$ cat src/rtl/inst_queue.sv
`default_nettype none
// ============================================================================
// Module   : inst_queue
// Purpose  : Fetch-to-decode instruction buffer. Captures {inst, pc} pairs
//            that fetch marks valid, presents them to decode in strict FIFO
//            order, absorbs decode stalls and raises a full indication that
//            fetch uses as its stall. Writeback flushes it on mispredict or
//            exception.
// Revision : 1.0 - initial release
// ----------------------------------------------------------------------------
// Ports
//   clk          in   1        rising-edge clock
//   reset        in   1        asynchronous active-high reset
//   inst_e_      in   1        active-low valid of fetched instruction
//   inst         in   INST     fetched instruction word
//   inst_pc      in   ADDR     PC of inst
//   iq_full      out  1        queue full; fetch holds its instruction
//   dec_inst_e_  out  1        active-low valid of head entry
//   dec_inst     out  INST     head instruction (0 when empty)
//   dec_pc       out  ADDR     head PC (0 when empty)
//   dec_stall    in   1        decode stall; head is not consumed
//   wb_flush_    in   1        active-low flush from writeback
//   iq_count     out  CNT_W    current occupancy
// ============================================================================
module inst_queue #(
  parameter int ADDR  = 32,
  parameter int INST  = 32,
  parameter int DEPTH = 4
) (
  input  logic                     clk,
  input  logic                     reset,
  input  logic                     inst_e_,
  input  logic [INST-1:0]          inst,
  input  logic [ADDR-1:0]          inst_pc,
  output logic                     iq_full,
  output logic                     dec_inst_e_,
  output logic [INST-1:0]          dec_inst,
  output logic [ADDR-1:0]          dec_pc,
  input  logic                     dec_stall,
  input  logic                     wb_flush_,
  output logic [$clog2(DEPTH):0]   iq_count
);

  localparam int c_PTR_W = $clog2(DEPTH);
  localparam int c_CNT_W = $clog2(DEPTH) + 1;

  localparam logic [c_CNT_W-1:0] c_CNT_FULL = c_CNT_W'(DEPTH);
  localparam logic [c_CNT_W-1:0] c_CNT_ZERO = '0;
  localparam logic [c_CNT_W-1:0] c_CNT_ONE  = c_CNT_W'(1);
  localparam logic [c_PTR_W-1:0] c_PTR_ONE  = c_PTR_W'(1);

  // --------------------------------------------------------------------------
  // State
  // --------------------------------------------------------------------------
  logic [INST-1:0]    inst_mem_q [DEPTH];
  logic [ADDR-1:0]    pc_mem_q   [DEPTH];

  logic [c_PTR_W-1:0] head_q,  head_d;
  logic [c_PTR_W-1:0] tail_q,  tail_d;
  logic [c_CNT_W-1:0] count_q, count_d;

  logic               w_full;
  logic               w_empty;
  logic               w_push;
  logic               w_pop;

  // Full/empty come straight from the registered count, so neither fetch's
  // stall nor decode's valid has a combinational path from the other side.
  assign w_full  = (count_q == c_CNT_FULL);
  assign w_empty = (count_q == c_CNT_ZERO);

  // A push is blocked whenever the queue is full at the edge, even if decode
  // pops in the same cycle: no full-bypass. Flush suppresses both sides.
  assign w_push = !inst_e_ && !w_full && wb_flush_;
  assign w_pop  = !w_empty && !dec_stall && wb_flush_;

  // --------------------------------------------------------------------------
  // Next-state logic
  // --------------------------------------------------------------------------
  always_comb begin
    head_d  = head_q;
    tail_d  = tail_q;
    count_d = count_q;

    if (!wb_flush_) begin
      // Entry contents are left as-is; pointers and count alone define
      // what is live.
      head_d  = '0;
      tail_d  = '0;
      count_d = '0;
    end else begin
      // Power-of-two depth: pointers wrap from DEPTH-1 to 0 naturally.
      if (w_push) begin
        tail_d = tail_q + c_PTR_ONE;
      end
      if (w_pop) begin
        head_d = head_q + c_PTR_ONE;
      end
      unique case ({w_push, w_pop})
        2'b10:   count_d = count_q + c_CNT_ONE;
        2'b01:   count_d = count_q - c_CNT_ONE;
        default: count_d = count_q;
      endcase
    end
  end

  // --------------------------------------------------------------------------
  // Pointer / count registers
  // --------------------------------------------------------------------------
  always_ff @(posedge clk or posedge reset) begin
    if (reset) begin
      head_q  <= '0;
      tail_q  <= '0;
      count_q <= '0;
    end else begin
      head_q  <= head_d;
      tail_q  <= tail_d;
      count_q <= count_d;
    end
  end

  // --------------------------------------------------------------------------
  // Entry storage
  // --------------------------------------------------------------------------
  always_ff @(posedge clk or posedge reset) begin
    if (reset) begin
      for (int i = 0; i < DEPTH; i++) begin
        inst_mem_q[i] <= '0;
        pc_mem_q[i]   <= '0;
      end
    end else if (w_push) begin
      inst_mem_q[tail_q] <= inst;
      pc_mem_q[tail_q]   <= inst_pc;
    end
  end

  // --------------------------------------------------------------------------
  // Outputs (registered state only; a pushed entry shows up one cycle later)
  // --------------------------------------------------------------------------
  always_comb begin
    iq_full     = w_full;
    dec_inst_e_ = w_empty;
    iq_count    = count_q;
    dec_inst    = '0;
    dec_pc      = '0;
    if (!w_empty) begin
      dec_inst = inst_mem_q[head_q];
      dec_pc   = pc_mem_q[head_q];
    end
  end

endmodule
`default_nettype wire

$ cat config.mk
export PLATFORM = asap7
export DESIGN_NAME = inst_queue
export DESIGN_NICKNAME = d
export VERILOG_FILES = /design/src/rtl/inst_queue.sv
export SDC_FILE = /design/constraint.sdc
export NUM_CORES = 1
export LEC_CHECK = 0
export BUFFER_PORTS_ARGS = -buffer_cell BUFx2_ASAP7_75t_R
export CAP_MARGIN = 20
export CORE_MARGIN = 2
export CORE_UTILIZATION = 34
export CORNER = BC
export CTS_BUF_LIST = BUFx16f_ASAP7_75t_R
export CTS_CLUSTER_DIAMETER = 25
export DETAILED_ROUTE_END_ITERATION = 8
export SYNTH_ARGS = -nofsm -noshare
export SYNTH_HDL_FRONTEND = slang
export SYNTH_SLANG_ARGS = --single-unit
$ cat constraint.sdc
# times in ps, capacitances in fF
create_clock -name clk -period 720 [get_ports clk]
set_input_delay 144 -clock clk [delete_from_list [all_inputs] [get_ports clk]]
set_output_delay 144 -clock clk [all_outputs]
set_load 2 [all_outputs]
$ cat asap7_excerpts/config.mk
# From asap7/config.mk (excerpt)
# A value set with ?= is a default, which the design's own settings replace.
export DONT_USE_CELLS          = *x1p*_ASAP7* *xp*_ASAP7*
export DONT_USE_CELLS          += SDF* ICG*
export MIN_ROUTING_LAYER       ?= M2
export MIN_CLK_ROUTING_LAYER   ?= M4
export MAX_ROUTING_LAYER       ?= M7
$ cat asap7_excerpts/tech.lef
# From asap7/lef/asap7_tech_1x_201209.lef (excerpt)
LAYER M2
  TYPE ROUTING ;
  DIRECTION HORIZONTAL ;
  WIDTH 0.018 ;
  PITCH 0.045 0.036 ;
END M2
LAYER M3
  TYPE ROUTING ;
  DIRECTION VERTICAL ;
  PITCH 0.036 ;
  WIDTH 0.018 ;
END M3
LAYER M4
  TYPE ROUTING ;
  DIRECTION HORIZONTAL ;
  PITCH 0.048 ;
  WIDTH 0.024 ;
END M4
LAYER M5
  TYPE ROUTING ;
  DIRECTION VERTICAL ;
  PITCH 0.048 ;
  WIDTH 0.024 ;
END M5
LAYER M6
  TYPE ROUTING ;
  DIRECTION HORIZONTAL ;
  PITCH 0.064 ;
  WIDTH 0.032 ;
END M6
LAYER M7
  TYPE ROUTING ;
  DIRECTION VERTICAL ;
  PITCH 0.064 ;
  WIDTH 0.032 ;
  TYPE ROUTING ;
  DIRECTION VERTICAL ;
END M7
# From asap7/lef/asap7sc7p5t_28_R_1x_220121a.lef (excerpt)
SITE asap7sc7p5t
  CLASS CORE ;
  SIZE 0.054 BY 0.270 ;
END asap7sc7p5t
$ cat asap7_excerpts/setRC.tcl
# From asap7/setRC.tcl (excerpt)
# kohm/um and fF/um, for estimates until the routed wires are extracted.
set_layer_rc -layer M2 -resistance 4.62311E-02 -capacitance 1.84542E-01
set_layer_rc -layer M3 -resistance 3.63251E-02 -capacitance 1.53955E-01
set_layer_rc -layer M4 -resistance 2.03083E-02 -capacitance 1.89434E-01
set_layer_rc -layer M5 -resistance 1.93005E-02 -capacitance 1.71593E-01
set_layer_rc -layer M6 -resistance 1.18619E-02 -capacitance 1.76146E-01
set_layer_rc -layer M7 -resistance 1.25311E-02 -capacitance 1.47030E-01
set_wire_rc -signal -resistance 3.23151E-02 -capacitance 1.73323E-01
set_wire_rc -clock -resistance 5.13971E-02 -capacitance 1.44549E-01
$ cat asap7_excerpts/cells.lib
/* Parts of the Liberty data used for synthesis and timing (excerpt, values as in the source).
   Cells: for some kinds of gate, the type with the most total area after synthesis of the first
   run. Some cells of the worst setup path after layout of the first run are included. Some of that
   path's arcs have their delay table, with only the index points near the path's slews and loads.
   Of an arc's conditions, only those that set its delay on the path are kept. All files have the
   units and conditions of the first. Other cells, attributes and tables are omitted. */
/* asap7/lib/NLDM/asap7sc7p5t_INVBUF_RVT_FF_nldm_220122.lib.gz */
library (asap7sc7p5t_INVBUF_RVT_FF_nldm_211120) {
  delay_model : table_lookup;
  capacitive_load_unit (1,ff);
  leakage_power_unit : "1pW";
  time_unit : "1ps";
  voltage_unit : "1V";
  nom_temperature : 0;
  nom_voltage : 0.77;
  operating_conditions (PVT_0P77V_0C) {
    process : 1;
    temperature : 0;
    voltage : 0.77;
  }
  lu_table_template (delay_template_7x7_x1) {
    variable_1 : input_net_transition;
    variable_2 : total_output_net_capacitance;
  }
  cell (BUFx3_ASAP7_75t_R) {
    area : 0.08748;
    pin (Y) {
      direction : output;
      function : "A";
      timing () {
        related_pin : "A";
        timing_sense : positive_unate;
        timing_type : combinational;
        cell_fall (delay_template_7x7_x1) {
          index_1 ("10, 20, 40");
          index_2 ("11.52, 23.04, 46.08");
          values ( \
            "22.91, 31.9999, 49.9048", \
            "26.0084, 35.091, 52.977", \
            "30.9357, 40.0614, 57.9568" \
          );
        }
      }
    }
    pin (A) {
      direction : input;
      capacitance : 0.693513;
      rise_capacitance : 0.693366;
      fall_capacitance : 0.693513;
    }
  }
  cell (INVx1_ASAP7_75t_R) {
    area : 0.04374;
    leakage_power () {
      value : 32.6162;
    }
    pin (Y) {
      direction : output;
      function : "!A";
    }
    pin (A) {
      direction : input;
      capacitance : 0.683716;
      rise_capacitance : 0.683678;
      fall_capacitance : 0.683716;
    }
  }
}
/* asap7/lib/NLDM/asap7sc7p5t_OA_RVT_FF_nldm_211120.lib.gz */
library (asap7sc7p5t_OA_RVT_FF_nldm_211120) {
  lu_table_template (delay_template_7x7_x1) {
    variable_1 : input_net_transition;
    variable_2 : total_output_net_capacitance;
  }
  cell (OA211x2_ASAP7_75t_R) {
    area : 0.11664;
    pin (Y) {
      direction : output;
      function : "(A1 * B * C) + (A2 * B * C)";
      timing () {
        related_pin : "B";
        timing_sense : positive_unate;
        timing_type : combinational;
        when : "(A1 * !A2 * C)";
        cell_rise (delay_template_7x7_x1) {
          index_1 ("20, 40, 80");
          index_2 ("1.44, 2.88");
          values ( \
            "23.1398, 26.0131", \
            "26.4805, 29.3783", \
            "31.1731, 34.1676" \
          );
        }
      }
    }
    pin (A1) {
      direction : input;
      capacitance : 0.541166;
      rise_capacitance : 0.536639;
      fall_capacitance : 0.541166;
    }
    pin (A2) {
      direction : input;
      capacitance : 0.570419;
      rise_capacitance : 0.570067;
      fall_capacitance : 0.570419;
    }
    pin (B) {
      direction : input;
      capacitance : 0.437017;
      rise_capacitance : 0.437017;
      fall_capacitance : 0.430291;
    }
    pin (C) {
      direction : input;
      capacitance : 0.447261;
      rise_capacitance : 0.447261;
      fall_capacitance : 0.439142;
    }
  }
  cell (OA21x2_ASAP7_75t_R) {
    area : 0.10206;
    leakage_power () {
      value : 118.393;
    }
    pin (Y) {
      direction : output;
      function : "(A1 * B) + (A2 * B)";
    }
    pin (A1) {
      direction : input;
      capacitance : 0.618357;
      rise_capacitance : 0.61012;
      fall_capacitance : 0.618357;
    }
    pin (A2) {
      direction : input;
      capacitance : 0.64849;
      rise_capacitance : 0.64849;
      fall_capacitance : 0.648421;
    }
    pin (B) {
      direction : input;
      capacitance : 0.636321;
      rise_capacitance : 0.636321;
      fall_capacitance : 0.629252;
    }
  }
}
/* asap7/lib/NLDM/asap7sc7p5t_SIMPLE_RVT_FF_nldm_211120.lib.gz */
library (asap7sc7p5t_SIMPLE_RVT_FF_nldm_250407) {
  lu_table_template (delay_template_7x7) {
    variable_1 : input_net_transition;
    variable_2 : total_output_net_capacitance;
  }
  cell (NAND2x1_ASAP7_75t_R) {
    area : 0.08748;
    cell_leakage_power : 73.0228;
    leakage_power () {
      value : 73.0228;
    }
    pin (Y) {
      direction : output;
      function : "(!A) + (!B)";
      timing () {
        related_pin : "A";
        timing_sense : negative_unate;
        timing_type : combinational;
        cell_rise (delay_template_7x7) {
          index_1 ("80, 160");
          index_2 ("0.72, 1.44");
          values ( \
            "22.6271, 26.6672", \
            "31.9254, 37.2873" \
          );
        }
      }
    }
    pin (A) {
      direction : input;
      capacitance : 1.07898;
      rise_capacitance : 1.07898;
      fall_capacitance : 1.04531;
    }
    pin (B) {
      direction : input;
      capacitance : 1.08055;
      rise_capacitance : 1.07894;
      fall_capacitance : 1.08055;
    }
  }
  cell (OR3x1_ASAP7_75t_R) {
    area : 0.08748;
    cell_leakage_power : 72.8067;
    leakage_power () {
      value : 72.8067;
    }
    pin (Y) {
      direction : output;
      function : "(A) + (B) + (C)";
    }
    pin (A) {
      direction : input;
      capacitance : 0.653695;
      rise_capacitance : 0.653695;
      fall_capacitance : 0.652467;
    }
    pin (B) {
      direction : input;
      capacitance : 0.613187;
      rise_capacitance : 0.60146;
      fall_capacitance : 0.613187;
    }
    pin (C) {
      direction : input;
      capacitance : 0.646268;
      rise_capacitance : 0.633163;
      fall_capacitance : 0.646268;
    }
  }
}
/* asap7/lib/NLDM/asap7sc7p5t_SEQ_RVT_FF_nldm_220123.lib */
library (asap7sc7p5t_SEQ_RVT_FF_nldm_220123) {
  lu_table_template (delay_template_7x7) {
    variable_1 : input_net_transition;
    variable_2 : total_output_net_capacitance;
  }
  cell (DFFASRHQNx1_ASAP7_75t_R) {
    area : 0.37908;
    leakage_power () {
      value : 190.671;
    }
    pin (QN) {
      direction : output;
      function : "IQN";
      timing () {
        related_pin : "CLK";
        timing_sense : non_unate;
        timing_type : rising_edge;
        cell_fall (delay_template_7x7) {
          index_1 ("10, 20");
          index_2 ("5.76, 11.52, 23.04, 46.08");
          values ( \
            "57.9249, 73.4601, 101.169, 154.744", \
            "60.73, 76.2625, 103.966, 157.508" \
          );
        }
      }
    }
    pin (CLK) {
      direction : input;
      capacitance : 0.503152;
      rise_capacitance : 0.503152;
      fall_capacitance : 0.502958;
    }
    pin (D) {
      direction : input;
      capacitance : 0.623429;
      rise_capacitance : 0.623429;
      fall_capacitance : 0.620511;
    }
    pin (RESETN) {
      direction : input;
      capacitance : 0.802909;
      rise_capacitance : 0.802909;
      fall_capacitance : 0.800303;
    }
    pin (SETN) {
      direction : input;
      capacitance : 1.16446;
      rise_capacitance : 1.16211;
      fall_capacitance : 1.16446;
    }
    ff (IQN,IQNN) {
      clear : "!SETN";
      clocked_on : "CLK";
      next_state : "!D";
      preset : "!RESETN";
    }
  }
}
# The excerpt's cells in the synthesized netlist of the first run
[synth_cell_usage] lib_cell="DFFASRHQNx1" n=263 area_um2=99.698
[synth_cell_usage] lib_cell="OA21x2" n=321 area_um2=32.761
[synth_cell_usage] lib_cell="NAND2x1" n=197 area_um2=17.234
[synth_cell_usage] lib_cell="OA211x2" n=130 area_um2=15.163
[synth_cell_usage] lib_cell="OR3x1" n=136 area_um2=11.897
[synth_cell_usage] lib_cell="INVx1" n=201 area_um2=8.792
[synth_cell_usage] lib_cell="BUFx3" n=9 area_um2=0.787
[synth_cell_usage] lib_cell="types not in the excerpt (19)" n=210 area_um2=20.018
[synth_cell_usage] lib_cell="total" n=1467 area_um2=206.351

# Slew, load and delay along the final worst setup path of the first run
# Loads are pin plus wire capacitance. Wire resistance can move a delay away from a plain table lookup.
[layout_path_start] path_type="register to output" launch_clk_at_ps=56.0
[layout_arcs] lib_cell="DFFASRHQNx1" arc="CLK to QN" edge_in_out="rise to fall" input_wire_delay_ps=0.0 in_slew_ps=13.0 fanout=16 load_fF=18.39 cell_delay_ps=88.8
[layout_arcs] lib_cell="BUFx12f" arc="A to Y" edge_in_out="fall to fall" input_wire_delay_ps=3.6 in_slew_ps=107.3 fanout=20 load_fF=20.09 cell_delay_ps=32.8
[layout_arcs] lib_cell="BUFx3" arc="A to Y" edge_in_out="fall to fall" input_wire_delay_ps=3.8 in_slew_ps=21.9 fanout=41 load_fF=38.12 cell_delay_ps=42.4
[layout_arcs] lib_cell="NAND2x1" arc="A to Y" edge_in_out="fall to rise" input_wire_delay_ps=12.6 in_slew_ps=81.7 fanout=1 load_fF=0.62 cell_delay_ps=22.3
[layout_arcs] lib_cell="OA211x2" arc="B to Y" edge_in_out="rise to rise" input_wire_delay_ps=0.1 in_slew_ps=22.4 fanout=1 load_fF=0.76 cell_delay_ps=22.2
[layout_arcs] lib_cell="OA21x2" arc="A2 to Y" edge_in_out="rise to rise" input_wire_delay_ps=0.1 in_slew_ps=10.1 fanout=1 load_fF=0.74 cell_delay_ps=15.4
[layout_arcs] lib_cell="BUFx2" arc="A to Y" edge_in_out="rise to rise" input_wire_delay_ps=0.1 in_slew_ps=10.7 fanout=1 load_fF=2.38 cell_delay_ps=16.0
[layout_capture] arrival_ps=316.2 t_required_ps=576.0 path_slack_ps=259.8

==> results of run 1 <==
## registers in the layout (all words and copies together) (netlist names)
signal,flops
iq_count,3
tail_q,2
pc_mem_q,128
inst_mem_q,128
head_q,2
## worst max path at each step
stage	start	end	slack [ps]	cells past startpoint
after floorplan	reset	head_q[0]	75	1
after global placement	head_q[0]	dec_pc[10]	296	5
after detailed placement	head_q[0]	dec_pc[9]	295	5
after CTS	head_q[0]	dec_pc[9]	228	5
after global routing	head_q[0]	dec_inst[17]	249	6
final	head_q[0]	dec_pc[9]	260	6
## power by group through the flow
stage / logic, mW / registers [mW] / clock network (mW)
after global routing: 0.667 / 0.878 / 0.444
after global placement: 0.623 / 0.881 / 0
after detailed placement: 0.627 / 0.882 / 0
after floorplan: 0.554 / 0.884 / 0
after CTS: 0.632 / 0.871 / 0.429
final: 0.632 / 0.868 / 0.423
## Yosys cell counts (2+ instances only)
cell | count | share of area (%)
INVx1 | 201 | 4.3
DFFASRHQNx1 | 263 | 48
BUFx12f | 13 | 1.7
NOR2x2 | 2 | 0.14
OA21x2 | 321 | 16
AND3x1 | 3 | 0.13
OR3x1 | 136 | 5.8
AO21x1 | 66 | 2.8
OA211x2 | 130 | 7.3
AND2x2 | 4 | 0.17
BUFx2 | 105 | 3.7
AOI21x1 | 2 | 0.11
NAND2x1 | 197 | 8.4
XNOR2x2 | 3 | 0.23
AO21x2 | 2 | 0.099
BUFx3 | 9 | 0.38
## stage by stage
stage | instances | area (um^2)
global placement | 1934 | 223
global route | 1961 | 230
CTS | 1959 | 229
detailed placement | 1934 | 223
finish | 1961 | 230
floorplan | 1729 | 218
## metal layers
layer	up-vias	part of all wire [%]	track usage (%)
M3	913	47	14.0
M5	2	3.9	1.78
M7	-	0	0
M6	0	0	0
M4	121	10	1.97
M1	5227	-	-
M2	8285	38	17.0
## worst max-delay path, delay by kind of cell, from the launching register on
kind	cells	cell delay, ps
flip-flops	1	89
AND/OR/NAND/NOR	1	22
buffers and inverters	3	91
AO/OA/AOI/OAI	2	38
## cell families after synthesis
kind of cell,after synthesis,share of synthesized area (%)
XOR/XNOR,3,0.233
buffers and inverters,330,10.1
flip-flops,263,48.3
other,1,0.0212
AO/OA/AOI/OAI,525,26.5
AND/OR/NAND/NOR,345,14.8
## cell type report
class / instances / area, um^2
multi-input combinational: 873 / 85.8
clock buffer: 17 / 5.45
sequential: 263 / 99.7
inverter: 202 / 8.97
tap: 180 / 5.25
tie: 263 / 11.5
clock inverter: 8 / 0.758
fill: 2903 / 367
timing repair buffer: 155 / 12.3
==> results.md, run 1 <==
* TritonCTS buffer count at 16
* Seq pwr share at 45.1%
* Core area at 597 um^2
* Worst EP arrival at 316 ps
* IO Port Bufs at 137
* Synthesized area per cell at 0.141 um^2
* Clock Power Share at 22.0%
* M3 wire len at 2370 um
* IO Pins at 138
* Net Sw Power at 0.579 mW
* Area Growth Syn to Fin at 11.4%
* Peak VDD IR at 2750 uV
* Leakage at 112 nW
* Max capacitance violation total at 0
* Slew HR at 15.0%
* Fmax at 2170 MHz
* Final hold vios at 0
* Clk buf depth at 3
* Most frequent cells in the layout: OA21x2, DFFASRHQNx1, TIEHIx1
* Drc violations at 0
* Initial core utilization at 34.6%
* Synthesized instance count at 1467
* Placement Setup Slack at 295 ps
* Post-synth cell types at 26
* Most common cell after layout, fill and taps aside: OA21x2
* Final net count at 1843
* Synthesis Warnings at 1
* Row Count at 90
* Gate power share at 32.9%
* Sw frac at 30.1%
* ANT nets after route at 0
* Hold Path Class: reg2reg
* Final wirelength at 5000 um
* RSZ-0062 raised after global routing: false
* CTS tree: built
* Reg2reg end: pc_mem_q[19]
* Sink Count at 263
* Worst-Margin Slew at 272 ps
* Max Slew Vio Count at 0
* Final Hold Slack at 48.6 ps
* Drt via density at 7.42
* Mapped Area at 206 um^2
* Slowest cell on the critical path: DFFASRHQNx1
* Share of cells above drive strength 1 at 36.6%
* Kind of critical path: reg2out
* R2R cell count at 4
* CP Cell Sequence: BUFx12f -> BUFx3 -> NAND2x1 -> OA211x2 -> OA21x2 -> BUFx2
* Cts repair resizes at 0
* P per Cell Area at 8370 nW/um^2
* Total power at 1.92 mW
* Launching point of the worst reg2reg path: iq_count[2]
* Setup_tns at 0 ps
* Hold depth at 2
* Worst-path fanout max at 41
* Die area at 820 um^2
* Drt initial violations at 396
* Final Worst Setup Slack at 260 ps
* Status: finished, final reports clean
* Worst Path Required at 576 ps
* WL M4 at 512 um
* Tcrit/Tclk final at 63.9%
* Part of the Yosys area used for sequential elements at 48.3%
* Clock Skew at 7.18 ps
* CP Launch Type: flip-flop
* Die Wd at 28.6 um
* Async S/R FF share, synth at 100%
* Clock root cell: BUFx16f
* Clock Latency Late Sink at 57 ps
* M2 wire length at 1920 um
* Hold EP: pc_mem_q[98]
* Hold buffers post-CTS at 0
* H-tree depth at 1
* Largest net degree at the start of global routing at 112
* Vias at 14500
* Max stage delay on crit path at 89 ps
* First-pass GRT wire length at 7580 um
* Drt first pass iters at 4
* Post-CTS Setup Inserts at 0
* R2R setup slack at 352 ps
* CP endpoint kind: output port
* Hold Startpoint: pc_mem_q[98]
* GPL Wtd Cong at 0.531
* Gr ovfl total at 0
* Gr usage total at 7.11%
* Clk slew on worst S/H paths at 14 ps
* Dpl hpwl at 2870 um
* Antenna diodes at 0
* Minimum clock period at 460 ps
* Vias in the first global route at 12900
* Die Height at 28.6 um
* Setup violations, final at 0
* P_int at 1.34 mW
* Drt wl/cell at 2.55 um
* Yosys reg bits at 263
* Core Util, Final at 38.5%
* Ys flop type: DFFASRHQNx1
Power figures use the tool's default switching activity.
==> inputs of run 2 (changes only) <==
- clock period: 720 -> 402 ps (I/O delays scaled with it)
==> run 2 against run 1 <==
Design area rose by 0.65%; routed wire length rose by 2.2%; total power rose by 80%; worst setup slack got worse by 230 ps; sequential power rose by 80%.
==> results.md, run 2 (same netlist as run 1, synthesis figures left out) <==
* Status: finished, final reports clean
* First-pass GRT wire length at 7730 um
* Register area at 99.7 um^2
* Drt first pass iters at 4
* Drt via density at 7.48
* M3 Use GR at 14.4%
* CP endpoint kind: output port
* Antenna diodes at 0
* Largest net degree at the start of global routing at 104
* Final hold vios at 0
* Die Height at 28.6 um
* Initial core utilization at 34.6%
* Die area at 820 um^2
* Gr ovfl total at 0
* Clock Skew at 6.40 ps
* Clk buf depth at 3
* Clock Latency Late Sink at 56 ps
* Vias at 14800
* Max capacitance violation total at 0
* Dpl cells at 1948
* Drc violations at 0
* Hold buffers post-CTS at 0
* IO Port Bufs at 137
* Final std cells w/o fill at 1976
* Clk slew on worst S/H paths at 14 ps
* Minimum clock period at 372 ps
* Worst-Margin Slew at 195 ps
* H-tree depth at 1
* Core area at 597 um^2
* Dpl hpwl at 3080 um
* Worst Path Required at 322 ps
* Row Count at 90
* Kind of critical path: reg2out
* Most common cell after layout, fill and taps aside: OA21x2
* Setup_tns at 0 ps
* Slew HR at 39.2%
* Drt initial violations at 340
* Drt wl/cell at 2.58 um
* Final wirelength at 5110 um
* Clock root cell: BUFx16f
* Multi-input logic area at 85.8 um^2
* Post-CTS Setup Inserts at 0
* Tcrit/Tclk final at 92.6%
* Vias in the first global route at 13100
* Area Growth Syn to Fin at 12.1%
* Peak VDD IR at 4090 uV
* Worst EP arrival at 292 ps
* Final net count at 1856
* DP Area at 225 um^2
* Worst-path fanout max at 47
* Fill cells at 2928
* IO Pins at 138
* Gr usage total at 7.24%
* Final instance area at 231 um^2
* Max Slew Vio Count at 0
* Hold Path Class: in2async
* Leakage at 114 nW
* Die Wd at 28.6 um
* Share of cells above drive strength 1 at 37.0%
* ANT nets after route at 0
* Setup violations, final at 0
* GPL Wtd Cong at 0.547
* RSZ-0062 raised after global routing: false
* TritonCTS buffer count at 17
* Fmax at 2690 MHz
* CP Launch Type: flip-flop
* Sink Count at 263
* Most frequent cells in the layout: OA21x2, DFFASRHQNx1, TIEHIx1
* GR peak layer: M2
* GR M2 Demand/Resource at 17.6%
* P per Cell Area at 15000 nW/um^2
* Cts repair resizes at 0
* M4 usage at 2.00%
* CTS tree: built
-- run 2: cell count changes in the layout (fill, tap and decap cells not counted) --
cell	before	now
BUFx6f	6	16
BUFx3	10	14
INVx2	6	4
INVx3	1	3
INVx5	0	2
BUFx12f	1	0
BUFx16f	18	17
CKINVDCx5p33	1	0
CKINVDCx8	0	1
INVx1	200	201
-- run 2: where the power goes --
part | switching, mW | internal, mW | leakage [nW]
Sequential | 0.176 | 1.38 | 31.4
Combinational | 0.502 | 0.629 | 76.1
Clock | 0.375 | 0.400 | 6.11
Total | 1.05 | 2.41 | 114
-- run 2: routing by layer --
metal | share of wire, % | routed length (um) | vias to the layer above
M2 | 39 | 2010 | 8566
M1 | - | - | 5255
M5 | 2.8 | 145 | 0
M6 | 0 | 0 | 0
M4 | 10 | 524 | 113
M3 | 48 | 2430 | 838
M7 | 0 | 0 | -
-- run 2: final cells by class --
class	count	area share, %
Sequential cell	263	43.1
Multi-Input combinational cell	873	37.1
Timing Repair Buffer	167	5.86
Tie cell	263	4.97
Inverter	202	3.90
Clock buffer	17	2.36
Tap cell	180	2.27
Clock inverter	11	0.429
-- run 2: path summary, 6_finish.rpt --
check	to	startpoint	slack [ps]	depth (start not counted)
worst max-delay path	dec_inst[2]	head_q[0]	30	6
worst min-delay path	iq_count[1]	reset	31	2
worst min register to register	pc_mem_q[108]	pc_mem_q[108]	49	2
max in group asynchronous	inst_mem_q[68]	reset	237	3
min in group clk	pc_mem_q[90]	inst_pc[26]	41	2
worst max register to register	inst_mem_q[59]	iq_count[2]	102	5
-- run 2: metrics by stage --
step	util [%]	hold slack (ps)	total power [mW]	setup slack, ps
after floorplan	-	47.3	2.56	75.3
after global placement	37.7	48.3	2.69	105
after detailed placement	37.7	48.3	2.70	102
after CTS	38.7	30.4	3.47	60.0
after global routing	38.7	28.0	3.58	29.8
final	38.7	30.9	3.46	29.7
-- run 2: critical path, cell delays in order (launching register included) --
cell         delay (ps)
DFFASRHQNx1          54
BUFx6f               25
BUFx6f               25
NAND2x1              25
OA211x2              22
OA21x2               19
BUFx2                17
==> inputs of run 3 (changes only) <==
- CTS_CLUSTER_SIZE: not set -> 25
- PLACE_DENSITY_LB_ADDON: not set -> 0.15
==> run 3 against run 2 <==
Core utilization decreased by 0.27 points; largest power group unchanged; critical path type unchanged; worst setup slack got worse by 11 ps; routed wire length increased by 4.5%; maximum frequency decreased by 2.8%; clock skew decreased by 1.5 ps; die area unchanged; total power decreased by 2.4%; clock power decreased by 10%.
==> results.md, run 3 (same netlist as run 1, synthesis figures left out) <==
* P per Cell Area at 14700 nW/um^2
* Worst EP arrival at 303 ps
* Final hold vios at 0
* Clock Latency Late Sink at 55 ps
* Final net count at 1854
* Initial core utilization at 34.6%
* M4 usage at 2.00%
* CP Launch Type: flip-flop
* CP endpoint kind: output port
* ANT nets after route at 0
* Worst-path fanout max at 72
* CTS tree: built
* P_int at 2.35 mW
* Die Wd at 28.6 um
* Placement Setup Slack at 107 ps
* Total power at 3.38 mW
* Status: finished, final reports clean
* Clk buf depth at 3
* Row Count at 90
* IO Pins at 138
* Largest net degree at the start of global routing at 92
* Launching point of the worst reg2reg path: iq_count[2]
* M3 Use GR at 15.0%
* Max capacitance violation total at 0
* R2R cell count at 5
* Cts repair resizes at 0
* Net Sw Power at 1.02 mW
* Multi-input logic area at 85.8 um^2
* Worst Path Required at 322 ps
* Final wirelength at 5340 um
* Clk slew on worst S/H paths at 16 ps
* Register area at 99.7 um^2
* Gate power share at 33.4%
* Final Worst Setup Slack at 18.9 ps
* Sw frac at 30.3%
* Minimum clock period at 383 ps
* Reg2reg end: pc_mem_q[4]
* Worst-Margin Slew at 242 ps
* RSZ-0062 raised after global routing: false
* Crit path capture: dec_pc[6]
* Die area at 820 um^2
* Die Height at 28.6 um
* Area Growth Syn to Fin at 11.3%
* Post-CTS Setup Inserts at 0
* Worst setup startpoint: head_q[0]
* Core area at 597 um^2
* Most frequent cells in the layout: OA21x2, DFFASRHQNx1, TIEHIx1
* GR M2 Demand/Resource at 18.5%
* Setup_tns at 0 ps
* GPL Wtd Cong at 0.538
* Seq pwr share at 46.0%
* Clock Skew at 4.88 ps
* Gr usage total at 7.53%
* Leakage at 112 nW
* GR peak layer: M2
* Vias at 14700
* Drc violations at 0
* Drt first pass iters at 4
* Drt via density at 7.48
* Clock Power Share at 20.6%
* Kind of critical path: reg2out
* Drt wl/cell at 2.72 um
* R2R setup slack at 149 ps
* IO Port Bufs at 137
* Gr ovfl total at 0
* First-pass GRT wire length at 7940 um
* Fmax at 2610 MHz
* H-tree depth at 1
* TritonCTS buffer count at 14
* Vias in the first global route at 13000
* Setup violations, final at 0
* Hold Path Class: in2async
* Peak VDD IR at 4150 uV
* Slew HR at 24.5%
* Fill cells at 3044
* Most common cell after layout, fill and taps aside: OA21x2
* Max Slew Vio Count at 0
* Antenna diodes at 0
* Sink Count at 263
* Tcrit/Tclk final at 95.3%
* Share of cells above drive strength 1 at 36.7%
* Hold buffers post-CTS at 0
* Dpl hpwl at 3060 um
* Clock root cell: BUFx16f
* Drt initial violations at 435
run 3: cell count changes in the layout (fill, tap and decap cells not counted):
| cell | before | now |
|---|---|---|
| BUFx16f | 17 | 15 |
| BUFx3 | 14 | 21 |
| BUFx6f | 16 | 10 |
| INVx1 | 201 | 200 |
| INVx2 | 4 | 0 |
| INVx3 | 3 | 0 |
| INVx4 | 1 | 0 |
| INVx5 | 2 | 1 |
run 3: area by class of cell:
type / instances / share of cell area (%)
clock buffer: 15 / 2.09
multi-input combinational: 873 / 37.4
timing repair buffer: 168 / 5.78
sequential: 263 / 43.4
tap: 180 / 2.29
clock inverter: 1 / 0.140
tie: 263 / 5.01
inverter: 202 / 3.92
run 3: layer usage:
layer	wire (um)	up-vias	share of wire, %
M1	-	5242	-
M2	2220	8587	42
M3	2530	767	47
M4	470	109	8.8
M5	116	2	2.2
M6	0	0	0
M7	0	-	0
run 3: power by group through the flow:
stage,sequential [mW],combinational [mW],clock [mW]
finish,1.55,1.13,0.696
floorplan,1.57,0.993,0
global route,1.57,1.19,0.732
CTS,1.55,1.13,0.708
detailed placement,1.58,1.12,0
global placement,1.58,1.12,0
run 3: critical path, stage by stage (launching register included):
cell	delay (ps)
DFFASRHQNx1	66
BUFx6f	32
NAND2x1	34
OA211x2	25
OA21x2	17
BUFx2	15
run 3: worst min path at each step:
stage / endpoint / start
global placement: inst_mem_q[22] / inst_mem_q[22]
floorplan: pc_mem_q[100] / pc_mem_q[100]
CTS: inst_mem_q[85] / inst[21]
detailed placement: pc_mem_q[107] / pc_mem_q[107]
finish: pc_mem_q[123] / reset
global route: pc_mem_q[123] / reset
run 3: stage by stage:
step | hold WS, ps | instance area, um^2 | cells | utilization, %
global placement | 48.2 | 225 | 1949 | 37.6
detailed placement | 48.3 | 225 | 1949 | 37.6
floorplan | 47.3 | 218 | 1729 | -
CTS | 34.7 | 230 | 1965 | 38.5
finish | 32.5 | 230 | 1965 | 38.5
global route | 30.7 | 230 | 1965 | 38.5
